`src/rtl/camera_pkg.sv`:
```
// camera_pkg: shared opcodes, capture FSM states and status bit positions
package camera_pkg;
  localparam logic [7:0] OP_CAPTURE  = 8'h20;
  localparam logic [7:0] OP_READ     = 8'h22;
  localparam logic [7:0] OP_SET_ADDR = 8'h23;
  localparam logic [7:0] OP_WINDOW   = 8'h24;
  localparam logic [7:0] OP_FORMAT   = 8'h30;
  localparam logic [7:0] OP_IMG_SIZE = 8'h31;
  localparam logic [7:0] OP_STATUS   = 8'h32;
  typedef enum logic [1:0] {ST_IDLE, ST_ARM, ST_WAIT_SOF, ST_ACTIVE} cap_state_t;
  localparam int STAT_BUSY       = 0;
  localparam int STAT_IMG_VALID  = 1;
  localparam int STAT_ERR_BUSY   = 2;
  localparam int STAT_ERR_WINDOW = 3;
endpackage

```
`src/rtl/image_capture_ctrl_sync_2ff.sv`:
```
// sync_2ff: two-flop synchroniser with asynchronous active-low reset
module sync_2ff (
  input  logic clk,
  input  logic rst_n,
  input  logic d,
  output logic q
);
  logic meta;
  always_ff @(posedge clk or negedge rst_n)
    if (!rst_n) {q, meta} <= 2'b00;
    else {q, meta} <= {meta, d};
endmodule

```
`src/rtl/image_capture_ctrl.sv`:
```
// image_capture_ctrl: host-command driven capture FSM, crop window, image buffer readout
module image_capture_ctrl
  import camera_pkg::*;
#(
  parameter int SENSOR_X_SIZE = 1280,
  parameter int SENSOR_Y_SIZE = 720,
  parameter int ADDR_BITS     = 16
) (
  input  logic                 clock_spi_in,
  input  logic                 reset_spi_n_in,
  input  logic [7:0]           op_code_in,
  input  logic                 op_code_valid_in,
  input  logic [7:0]           operand_in,
  input  logic                 operand_valid_in,
  input  logic [31:0]          operand_count_in,
  output logic [7:0]           response_out,
  output logic                 response_valid_out,
  input  logic                 frame_valid_in,
  input  logic [19:0]          image_size_in,
  input  logic                 image_valid_in,
  input  logic [7:0]           read_data_in,
  output logic [ADDR_BITS-1:0] read_address_out,
  output logic                 capture_start_out,
  output logic                 buffer_clear_out,
  output logic [10:0]          x_crop_start_out,
  output logic [10:0]          x_crop_end_out,
  output logic [9:0]           y_crop_start_out,
  output logic [9:0]           y_crop_end_out,
  output logic [10:0]          x_size_out,
  output logic [9:0]           y_size_out,
  output logic                 jpeg_sel_out,
  output logic                 busy_out
);
  localparam int AW = ADDR_BITS > 16 ? ADDR_BITS : 16;
  cap_state_t state;
  logic fv_s, op_vld_d, opd_vld_d, err_busy, err_window;
  logic [7:0] op_last;
  logic [15:0] st_xs, st_xe, st_ys, st_ye;
  logic op_rise, op_fall, opd_rise, is_idle, wr, cap_req, cap_go, win_ok, rsp_we;
  logic [7:0] img_byte, status, rsp_next;
  logic [AW-1:0] addr_ext;
  logic [ADDR_BITS-1:0] addr_set, addr_inc;
  sync_2ff u_fv_sync (
    .clk  (clock_spi_in),
    .rst_n(reset_spi_n_in),
    .d    (frame_valid_in),
    .q    (fv_s)
  );
  assign busy_out   = state != ST_IDLE;
  assign x_size_out = x_crop_end_out - x_crop_start_out - 11'd2;
  assign y_size_out = y_crop_end_out - y_crop_start_out - 10'd2;
  always_comb begin
    op_rise  = op_code_valid_in & ~op_vld_d;
    op_fall  = ~op_code_valid_in & op_vld_d;
    opd_rise = operand_valid_in & ~opd_vld_d;
    is_idle  = state == ST_IDLE;
    wr       = op_code_valid_in & operand_valid_in;
    cap_req  = op_rise && op_code_in == OP_CAPTURE;
    cap_go   = (is_idle && cap_req && !fv_s) || (state == ST_ARM && !fv_s);
    win_ok   = 32'(st_xe) >= 32'(st_xs) + 32'd4 && 32'(st_ye) >= 32'(st_ys) + 32'd4 &&
               32'(st_xe) <= 32'(SENSOR_X_SIZE) && 32'(st_ye) <= 32'(SENSOR_Y_SIZE) && is_idle;
    img_byte = !image_valid_in ? 8'h00 :
               operand_count_in == 32'd0 ? image_size_in[7:0] :
               operand_count_in == 32'd1 ? image_size_in[15:8] :
               operand_count_in == 32'd2 ? {4'h0, image_size_in[19:16]} : 8'h00;
    status = '0;
    status[STAT_BUSY]       = busy_out;
    status[STAT_IMG_VALID]  = image_valid_in;
    status[STAT_ERR_BUSY]   = err_busy;
    status[STAT_ERR_WINDOW] = err_window;
    rsp_next = op_code_in == OP_IMG_SIZE ? img_byte : op_code_in == OP_STATUS ? status : read_data_in;
    rsp_we   = op_code_valid_in && (op_code_in == OP_IMG_SIZE || op_code_in == OP_STATUS ||
               (op_code_in == OP_READ && opd_rise));
    addr_ext = AW'(read_address_out);
    if (operand_count_in == 32'd0) addr_ext[7:0] = operand_in;
    if (operand_count_in == 32'd1) addr_ext[15:8] = operand_in;
    addr_set = ADDR_BITS'(addr_ext);
    addr_inc = &read_address_out ? read_address_out : read_address_out + 1'b1;
  end
  always_ff @(posedge clock_spi_in or negedge reset_spi_n_in)
    if (!reset_spi_n_in) begin
      state              <= ST_IDLE;
      op_vld_d           <= 1'b0;
      opd_vld_d          <= 1'b0;
      op_last            <= 8'h00;
      capture_start_out  <= 1'b0;
      buffer_clear_out   <= 1'b0;
      response_out       <= 8'h00;
      response_valid_out <= 1'b0;
      read_address_out   <= '0;
      jpeg_sel_out       <= 1'b1;
      err_busy           <= 1'b0;
      err_window         <= 1'b0;
      x_crop_start_out   <= '0;
      x_crop_end_out     <= 11'(SENSOR_X_SIZE);
      y_crop_start_out   <= '0;
      y_crop_end_out     <= 10'(SENSOR_Y_SIZE);
      st_xs              <= '0;
      st_xe              <= 16'(SENSOR_X_SIZE);
      st_ys              <= '0;
      st_ye              <= 16'(SENSOR_Y_SIZE);
    end else begin
      op_vld_d           <= op_code_valid_in;
      opd_vld_d          <= operand_valid_in;
      capture_start_out  <= cap_go;
      buffer_clear_out   <= cap_go;
      response_valid_out <= op_code_valid_in &&
                            (op_code_in == OP_READ || op_code_in == OP_IMG_SIZE || op_code_in == OP_STATUS);
      if (op_code_valid_in) op_last <= op_code_in;
      case (state)
        ST_IDLE:     if (cap_req) state <= fv_s ? ST_ARM : ST_WAIT_SOF;
        ST_ARM:      if (!fv_s) state <= ST_WAIT_SOF;
        ST_WAIT_SOF: if (fv_s) state <= ST_ACTIVE;
        default:     if (!fv_s) state <= ST_IDLE;
      endcase
      if (op_fall && op_last == OP_STATUS) {err_window, err_busy} <= 2'b00;
      if (cap_req && !is_idle) err_busy <= 1'b1;
      if (op_fall && op_last == OP_WINDOW) begin
        if (win_ok) begin
          x_crop_start_out <= st_xs[10:0];
          x_crop_end_out   <= st_xe[10:0];
          y_crop_start_out <= st_ys[9:0];
          y_crop_end_out   <= st_ye[9:0];
        end else err_window <= 1'b1;
      end
      if (wr && op_code_in == OP_WINDOW)
        case (operand_count_in)
          32'd0:   st_xs[7:0]  <= operand_in;
          32'd1:   st_xs[15:8] <= operand_in;
          32'd2:   st_xe[7:0]  <= operand_in;
          32'd3:   st_xe[15:8] <= operand_in;
          32'd4:   st_ys[7:0]  <= operand_in;
          32'd5:   st_ys[15:8] <= operand_in;
          32'd6:   st_ye[7:0]  <= operand_in;
          32'd7:   st_ye[15:8] <= operand_in;
          default: ;
        endcase
      if (wr && op_code_in == OP_FORMAT && is_idle) jpeg_sel_out <= ~operand_in[0];
      if (rsp_we) response_out <= rsp_next;
      if (op_code_valid_in && op_code_in == OP_READ && opd_rise) read_address_out <= addr_inc;
      if (wr && op_code_in == OP_SET_ADDR) read_address_out <= addr_set;
      if (cap_go) read_address_out <= '0;
    end
endmodule

```
`config.mk`:
```
export PLATFORM = ihp-sg13g2
export DESIGN_NAME = image_capture_ctrl
export DESIGN_NICKNAME = d
export VERILOG_FILES = /design/src/rtl/camera_pkg.sv /design/src/rtl/image_capture_ctrl_sync_2ff.sv /design/src/rtl/image_capture_ctrl.sv
export SDC_FILE = /design/constraint.sdc
export NUM_CORES = 1
export LEC_CHECK = 0
export ABC_CLOCK_PERIOD_IN_PS = 3650
export BUFFER_PORTS_ARGS = -buffer_cell sg13g2_buf_2
export CAP_MARGIN = 20
export CORE_ASPECT_RATIO = 0.5
export CORE_MARGIN = 25
export CORE_UTILIZATION = 50
export CTS_BUF_LIST = sg13g2_buf_2
export CTS_CLUSTER_SIZE = 5
export DETAILED_ROUTE_END_ITERATION = 7
export HOLD_SLACK_MARGIN = 0.02
export MAX_ROUTING_LAYER = Metal4
export PLACE_DENSITY = 0.8
export SYNTH_ARGS = -nofsm -noshare
export SYNTH_HDL_FRONTEND = slang
export SYNTH_SLANG_ARGS = --single-unit
export TNS_END_PERCENT = 30
```
`constraint.sdc`:
```
create_clock -name clock_spi_in -period 3.65 [get_ports clock_spi_in]
set_clock_uncertainty 0.2 [all_clocks]
set_input_delay 0.5475 -clock clock_spi_in [delete_from_list [all_inputs] [get_ports clock_spi_in]]
set_output_delay 0.5475 -clock clock_spi_in [all_outputs]
set_load 0.01 [all_outputs]
```
Word level (Yosys, flattened, before mapping)
Index checks and enable logic that the tools add are counted.
- reduce and logical (&&, ||, !) cells: 45
- order comparisons: 4
- bitwise operators: 8
- muxes and demuxes: 23
- add/sub/neg operators: 7
- equal/unequal tests: 25
- operator list (kind ; number):
    == test 32 x 3 -> 1 bit (second input constant) ; 4
    == test 8 x 6 -> 1 bit (second input constant) ; 9
    == test 32 x 2 -> 1 bit (second input constant) ; 2
    two-way mux 16 bit ; 4
    two-way mux 8 bit ; 7
    adder 16 x 3 -> 17 bit (second input constant) ; 2
    >= comparator 16 x 17 -> 1 bit ; 2
    == test 32 x 1 -> 1 bit (second input constant) ; 1
    zero test 32 bit ; 1
    logical AND 1 bit ; 20
    AND reduction 2 bit ; 9
    adder 16 x 1 -> 16 bit (second input constant) ; 1
    <= comparator 16 x 10 -> 1 bit (second input constant) ; 1
    <= comparator 16 x 11 -> 1 bit (second input constant) ; 1
    AND reduction 16 bit ; 1
    subtractor 11 bit ; 1
    subtractor 11 x 2 -> 11 bit (second input constant) ; 1
    two-way mux 2 bit ; 5
    subtractor 10 bit ; 1
    subtractor 10 x 2 -> 10 bit (second input constant) ; 1
    != test 3 bit (second input constant) ; 3
    case mux 2 bit (3 select lines) ; 1
    AND reduction 3 bit ; 2
    logical OR 1 bit ; 5
    other kinds (14) ; 27
- bits of input ports: 82
- word-level logic and storage cells: 138
- register bits after elaboration: 149
- output and inout bits: 92

Depth between registers and ports, before layout
Gate-level depths: netlist (run 1).
- depth in word-level cells: 8
- mapped depth: 14
- gate-level depth less buffers: 10

By module
From an unflattened synthesis (run 1), not the netlist that was laid out.
- cell total of the unflattened synthesis: 1046
- area, all modules: 16820.3 sq um
- by module, submodules not included (module ; area an instance (sq um) ; cells an instance ; times used ; seq. area each (sq um)):
    image_capture_ctrl ; 16722.3 ; 1044 ; 1 ; 7201.4
    sync_2ff ; 98.0 ; 2 ; 1 ; 98.0

Least setup slack after synthesis (run 1)
No wires, ideal clock.
- path type: reg-to-output
- start: reg x_crop_start_out[3]
- end: out x_size_out[10]
- arrival time: 1.534 ns
- required time: 2.902 ns
- slack: 1.368 ns
- stages on the path, launching flop included: 10
- path buffers: 1
- cell sequence: dfrbpq_1 -> buf_1 -> nand2b_1 -> or4_1 -> a21oi_2 -> a22oi_1 -> nor3_1 -> nor3_1 -> nor4_1 -> xnor2_1
- longest elaborated chain between the ends: 2
- RTL lines (what ; line ; source):
    start, declared ; image_capture_ctrl.sv:25 ; output logic [10:0] x_crop_start_out,
    start signal, assigned ; image_capture_ctrl.sv:120 ; x_crop_start_out <= st_xs[10:0];
    subtractor 11 bit ; image_capture_ctrl.sv:50 ; assign x_size_out = x_crop_end_out - x_crop_start_out - 11'd2;
    subtractor 11 x 2 -> 11 bit ; image_capture_ctrl.sv:50 ;
    end, declared ; image_capture_ctrl.sv:29 ; output logic [10:0] x_size_out,
No other way between the ends.

Final worst setup path (run 1)
- start: reg st_ys[4]
- end: reg x_crop_end_out[2]
- longest elaborated chain between the ends: 7
- RTL lines (what ; line ; source):
    start, declared ; image_capture_ctrl.sv:38 ; logic [15:0] st_xs, st_xe, st_ys, st_ye;
    start signal, assigned ; image_capture_ctrl.sv:132 ; 32'd4: st_ys[7:0] <= operand_in;
    adder 16 x 3 -> 17 bit ; image_capture_ctrl.sv:60 ; win_ok = 32'(st_xe) >= 32'(st_xs) + 32'd4 && 32'(st_ye) >= 32'(st_ys) + 32'd4 &&
    >= comparator 16 x 17 -> 1 bit ; image_capture_ctrl.sv:60 ;
    logical AND 1 bit (2 in series) ; image_capture_ctrl.sv:60 ;
    logical AND 1 bit (2 in series) ; image_capture_ctrl.sv:61 ; 32'(st_xe) <= 32'(SENSOR_X_SIZE) && 32'(st_ye) <= 32'(SENSOR_Y_SIZE) && is_idle;
    AND reduction 2 bit (no line) ; - ;
    end signal, assigned ; image_capture_ctrl.sv:95 ; x_crop_end_out <= 11'(SENSOR_X_SIZE);
    end signal, assigned ; image_capture_ctrl.sv:121 ; x_crop_end_out <= st_xe[10:0];
    end, declared ; image_capture_ctrl.sv:26 ; output logic [10:0] x_crop_end_out,
No other way between the ends.
A chain may end at the register's enable or synchronous reset.

==> impl_metrics.tcl, run 1 <==
set metrics [dict create \
    end_kind "register" \
    post-route-util_pct 57.0 \
    r2r_setup_slack_ns 0.64 \
    worstSetupStartpointType "register" \
    cap_violations 0 \
    status "finished, violations left" \
    layout-drive-gt1-share_pct 18.8 \
    finalHoldViolations 0 \
    drv_fanout 1 \
    ctsResizeCount 0 \
    fillCellCount 1714 \
    gp_congestion 0.607 \
    min_period_ns 3.01 \
    antenna_found_initial 0 \
    violations "max-fanout violations" \
    tns_ns 0 \
    top_level_ports 174 \
    h-tree-depth 5 \
    clock_sinks 149 \
    firstDrtPassIters 4 \
    clock_latency_ns 0.43 \
    initial_core_util_pct 51.6 \
    grt_pass1_wl_mm 56.0 \
    cts_tree "built" \
    peakVddDrop_uv 2070 \
    crit_fanout 8 \
    max-slew-margin-rel_pct 74.6 \
    netlist_top_cells_area "dfrbpq_1, mux2_1, o21ai_1" \
    hp-class "reg2reg" \
    rsz0062_at_grt "false" \
    grt_overflow 0 \
    syn_nets 1105 \
    syn_area_sq_um 16500 \
    worst_pin_slew_ns 0.637 \
    ys.warnings.count 1 \
    slowest_delay_ns 0.48 \
    drc_errors 0 \
    cts-buffers-inserted 49 \
    yosys.area.top_type "dfrbpq_1" \
    placedCellCount 1169 \
    crit_slowest_cell "nand4_1" \
    hpwl_mm 29.1 \
    dieArea_sq_um 54800 \
    p_leak_nw 957 \
    cts_buffer_depth 3 \
    wl_per_cell_um 29.8 \
    syn_avg_cell_area_sq_um 16.1 \
    antenna_cells 0 \
    synth_cells 1023 \
    min_period_over_period_pct 82.3 \
    portBuffers 173 \
    clk_pin_slew_ns 0.07 \
    ant_nets 0 \
    worstPathArrival_ns 3.12 \
    grt_pass1_vias 8027 \
    coreArea_sq_um 32000 \
    fp-row-count 33 \
    drt_iter0_markers 523 \
    fin_cells 1232 \
    die_w_um 307 \
    synth_top_area_share_pct 44.2 \
    stdcell_area_sq_um 18200 \
    path_class "reg2reg" \
    vias_per_cell 6.62 \
    max_freq_mhz 333 \
    synth_cell_types 33 \
    setup_violations 0 \
    synth-seq-cells 149 \
    required_ns 3.76 \
    crit_chain "nand4_1, nor4_2, and3_1, mux2_1, a21oi_1, a21o_1, nor4_2, nand4_1, buf_4, buf_2, mux2_1" \
    via_count 8156 \
    slew_viol_final 0 \
    p_per_area_nw_per_um2 176 \
    nets 1305 \
    dpl-instance-area_sq_um 17700 \
    taps 0 \
    area_delta_synth_final_pct 10.3 \
    cts_root_buffer "buf_2" \
    yosysSeqAreaShare_pct 44.2 \
    synthFlopType "dfrbpq_1" \
    grt.total_usage_pct 12.0 \
    grt_max_degree 17 \
    fp.dieH_um 179 \
    routed_wl_mm 36.7 \
]
[flip-flops by register name (all words and copies together) (netlist names), 2 cells and up]
signal and count:
y_crop_start_out 10, y_crop_end_out 10, read_address_out 16, st_ys 16
st_ye 16, x_crop_start_out 11, state 2, response_out 8
op_last 8, st_xe 16, st_xs 16, x_crop_end_out 11
[through the flow]
stage / setup slack, ns / hold WS (ns) / power (mW)
finish: 0.644 / 0.0833 / 3.21
global route: 0.367 / 0.0534 / 3.31
CTS: 0.583 / 0.0797 / 3.21
detailed placement: 0.714 / -0.0158 / 2.56
global placement: 0.855 / -0.0152 / 2.55
floorplan: 1.37 / -0.0164 / 2.43
[metal layers]
layer	track usage, %	part of all wire (%)	wire length (um)
Metal2	23.3	55	20300
Metal4	0.152	5.0	1820
Metal3	12.4	40	14600
Metal5	-	0	0
[critical path: cells and delay by family, from the launching register on]
family                 cells  cell delay [ns]
multiplexers               2             0.28
buffers and inverters      2             0.37
AND/OR/NAND/NOR            5             1.59
AO/OA/AOI/OAI              2             0.19
flip-flops                 1             0.26
[logic make-up after synthesis]
logic type	share of synthesized area [%]
mux	11.9
compound gates	12.8
flops	44.2
buf+inv	7.32
xor+xnor	4.31
simple gates	19.5
[where the power goes]
| group | internal, mW | switching (mW) | total, mW |
|---|---|---|---|
| Clock | 0.273 | 0.410 | 0.684 |
| Combinational | 0.101 | 0.147 | 0.248 |
| Sequential | 2.25 | 0.0275 | 2.28 |
| Total | 2.63 | 0.585 | 3.21 |
[layout make-up]
type	instances	area (sq um)	share of cell area, %
timing repair buffer	243	2120	11.6
multi-input combinational	727	8010	44.0
inverter	53	288	1.58
clock inverter	11	59.9	0.329
sequential	149	7300	40.1
clock buffer	49	445	2.44
[cells in the final DEF, fill, tap and decap left out, types with 11 or more instances in the layout]
master,count
a21o_1,12
a21oi_1,57
a221oi_1,16
a22oi_1,27
and2_1,19
buf_1,64
buf_2,224
dfrbpq_1,149
inv_1,64
mux2_1,108
nand2_1,62
nand2b_1,30
nand3_1,25
nand4_1,19
nor2_1,70
nor2b_1,39
nor3_1,31
nor4_1,22
o21ai_1,99
or2_1,11
xnor2_1,36
xor2_1,13
[synth_stat cells, types with 5 or more instances]
cell      instances
xnor2_1          36
mux2_1          108
nand2b_1         30
nor4_1           22
a221oi_1         16
inv_1            53
and3_1            5
buf_1            73
a21oi_1          57
a21o_1           12
dfrbpq_1        149
nand3_1          25
nor2_1           70
and2_1           19
nand2_1          62
nor3_1           31
buf_2            12
o21ai_1          99
and4_1            5
xor2_1           13
nor2b_1          39
or2_1            11
a22oi_1          27
nand3b_1          6
nand4_1          19
[what timing repair did]
action                                 CTS  global route
setup buffers                            0             0
endpoints found under the hold margin    3             0
hold buffers                             3             0
[final timing paths]
check,startpoint,endpoint,cells after the start
min in group asynchronous,reset_spi_n_in,op_last[5]$_DFFE_PN0P_,2
max in group asynchronous,reset_spi_n_in,x_crop_end_out[4]$_DFFE_PN0P_,4
min,u_fv_sync.q$_DFF_PN0_,state[0]$_DFFE_PN0P_,2
max,st_ys[4]$_DFFE_PN0P_,x_crop_end_out[2]$_DFFE_PN0P_,11
min reg2reg,u_fv_sync.q$_DFF_PN0_,state[0]$_DFFE_PN0P_,2
max reg2reg,st_ys[4]$_DFFE_PN0P_,x_crop_end_out[2]$_DFFE_PN0P_,11
Note: power is estimated with default switching activity, not from simulation.
==> run 2, diff against run 1 <==
--- a/config.mk
+++ b/config.mk
@@ -5,7 +5,7 @@
 export SDC_FILE = /design/constraint.sdc
 export NUM_CORES = 1
 export LEC_CHECK = 0
-export ABC_CLOCK_PERIOD_IN_PS = 3650
+export ABC_CLOCK_PERIOD_IN_PS = 2700
 export BUFFER_PORTS_ARGS = -buffer_cell sg13g2_buf_2
 export CAP_MARGIN = 20
 export CORE_ASPECT_RATIO = 0.5
@@ -16,7 +16,7 @@
 export DETAILED_ROUTE_END_ITERATION = 7
 export HOLD_SLACK_MARGIN = 0.02
 export MAX_ROUTING_LAYER = Metal4
-export PLACE_DENSITY = 0.8
+export PLACE_DENSITY = 0.83
 export SYNTH_ARGS = -nofsm -noshare
 export SYNTH_HDL_FRONTEND = slang
 export SYNTH_SLANG_ARGS = --single-unit
==> constraint.sdc (replaced) <==
create_clock -name clock_spi_in -period 2.7 [get_ports clock_spi_in]
set_clock_uncertainty 0.2 [all_clocks]
set_input_delay 0.405 -clock clock_spi_in [delete_from_list [all_inputs] [get_ports clock_spi_in]]
set_output_delay 0.405 -clock clock_spi_in [all_outputs]
set_load 0.01 [all_outputs]
==> impl_metrics.tcl, run 2 (synthesis gave the netlist of run 1 again) <==
set metrics [dict create \
    cts_tree "built" \
    nets 1386 \
    end_kind "primary output" \
    drv_fanout 1 \
    min_period_over_period_pct 101 \
    post-route-util_pct 59.9 \
    area_delta_synth_final_pct 16.0 \
    worst_pin_slew_ns 0.412 \
    violations "max-fanout violations, negative setup slack" \
    portBuffers 173 \
    drc_errors 0 \
    clock_sinks 149 \
    setup_violations 2 \
    wl_per_cell_um 29.6 \
    metal2_length_mm 21.7 \
    cts_root_buffer "buf_2" \
    rsz0062_at_grt "true" \
    clk_pin_slew_ns 0.08 \
    grt_pass1_vias 8195 \
    peakVddDrop_uv 2430 \
    antenna_cells 0 \
    vias_per_cell 6.65 \
    ant_nets 0 \
    fp.dieH_um 179 \
    drt_iter0_markers 671 \
    grt_pass1_wl_mm 56.9 \
    crit-reg2reg-launch "st_xs[3]$_DFFE_PN0P_" \
    hp-class "reg2reg" \
    initial_core_util_pct 51.6 \
    dr_wl_metal3_mm 14.8 \
    min_period_ns 2.73 \
    grt_max_degree 17 \
    grt.total_usage_pct 12.1 \
    p_per_area_nw_per_um2 229 \
    hold_start "u_fv_sync.meta$_DFF_PN0_" \
    dieArea_sq_um 54800 \
    layout-drive-gt1-share_pct 20.3 \
    cts_buffer_depth 3 \
    setup.worst_path.start "y_crop_start_out[2]$_DFFE_PN0P_" \
    p_leak_nw 919 \
    status "finished, violations left" \
    fin_ws_ns -0.0284 \
    coreArea_sq_um 32000 \
    taps 0 \
    path_class "reg2out" \
    final_common_cell "buf_2" \
    hpwl_mm 29.1 \
    worstSetupStartpointType "register" \
    layout_common_cells "buf_2, dfrbpq_1, buf_1" \
    timing.hold.ws_ns 0.0502 \
    finalHoldViolations 0 \
    top_level_ports 174 \
    placedCellCount 1175 \
    fp-row-count 33 \
    required_ns 2.10 \
    cts-buffers-inserted 49 \
    max-slew-margin-rel_pct 83.6 \
    cap_violations 0 \
    routed_wl_mm 38.9 \
    crit_fanout 5 \
    firstDrtPassIters 4 \
    slew_viol_final 0 \
    grt_overflow 0 \
    via_count 8728 \
    metal4_length_mm 2.42 \
    fin_cells 1313 \
    clock_latency_ns 0.44 \
    max_freq_mhz 367 \
    die_w_um 307 \
    h-tree-depth 5 \
    antenna_found_initial 0 \
    worstPathArrival_ns 2.12 \
    gp_congestion 0.602 \
]
## run 2: cell types whose count changed in the layout (fill, tap and decap cells not counted), moves of 3 or more
| cell | delta |
|---|---|
| a21oi_1 | -3 |
| a21oi_2 | +3 |
| buf_1 | +46 |
| buf_2 | +6 |
| buf_4 | +4 |
| dfrbpq_1 | -13 |
| dfrbpq_2 | +13 |
| dlygate4sd3_1 | +25 |
| nand2b_1 | -3 |
| nand2b_2 | +3 |
| nor2b_1 | -4 |
| nor2b_2 | +4 |
## run 2: repair_timing
item,4_1_cts,5_1_grt
endpoints found under the setup margin,4,22
hold buffers,24,4
hold endpoints to repair,24,6
pin swaps,10,23
resized for setup,8,21
setup buffers,9,41
## run 2: per-stage QoR
stage	cell area [sq um]	worst slack (ns)	TNS (ns)	total power, mW
final	19200	-0.0284	-0.0482	4.38
after global placement	17700	0.320	0	3.45
after detailed placement	17700	0.189	0	3.46
after global routing	19200	-0.241	-1.04	4.50
after floorplan	16500	0.561	0	3.29
after CTS	18700	-0.0151	-0.0151	4.36
## run 2: worst max-delay path, cell delays in order (launching register included)
cell	delay, ns
dfrbpq_2	0.23
xnor2_1	0.16
nand2b_1	0.12
a22oi_1	0.21
buf_1	0.13
o21ai_1	0.07
o21ai_1	0.10
a21oi_2	0.14
a21o_1	0.13
a221oi_1	0.15
xnor2_1	0.13
buf_2	0.12
## run 2: final cells by class
type	instances	area [sq um]
fill	1627	12800
multi-input combinational	727	8070
sequential	149	7320
timing repair buffer	324	2970
clock buffer	49	445
inverter	53	288
clock inverter	11	59.9
## run 2: where the power goes
group | switching (mW) | internal [mW] | total, mW
clock | 0.575 | 0.370 | 0.946
sequential | 0.0366 | 3.04 | 3.08
combinational | 0.200 | 0.156 | 0.356
## run 2: routing by layer
layer,part of all wire (%),vias to the layer above,GRT usage (%)
Metal5,0,-,-
Metal4,6.2,0,0.168
Metal3,38,431,12.1
Metal2,56,4068,24.2
Metal1,-,4229,-
## run 2: path summary, 6_finish.rpt
kind / to / slack [ns] / depth (start not counted)
max: y_size_out[8] / -0.03 / 11
min: u_fv_sync.q$_DFF_PN0_ / 0.05 / 0
max reg2reg: y_crop_start_out[3]$_DFFE_PN0P_ / 0.25 / 12
min reg2reg: u_fv_sync.q$_DFF_PN0_ / 0.05 / 0
max in group asynchronous: st_ys[10]$_DFFE_PN0P_ / 1.56 / 4
min in group asynchronous: st_xs[2]$_DFFE_PN0P_ / 0.18 / 2
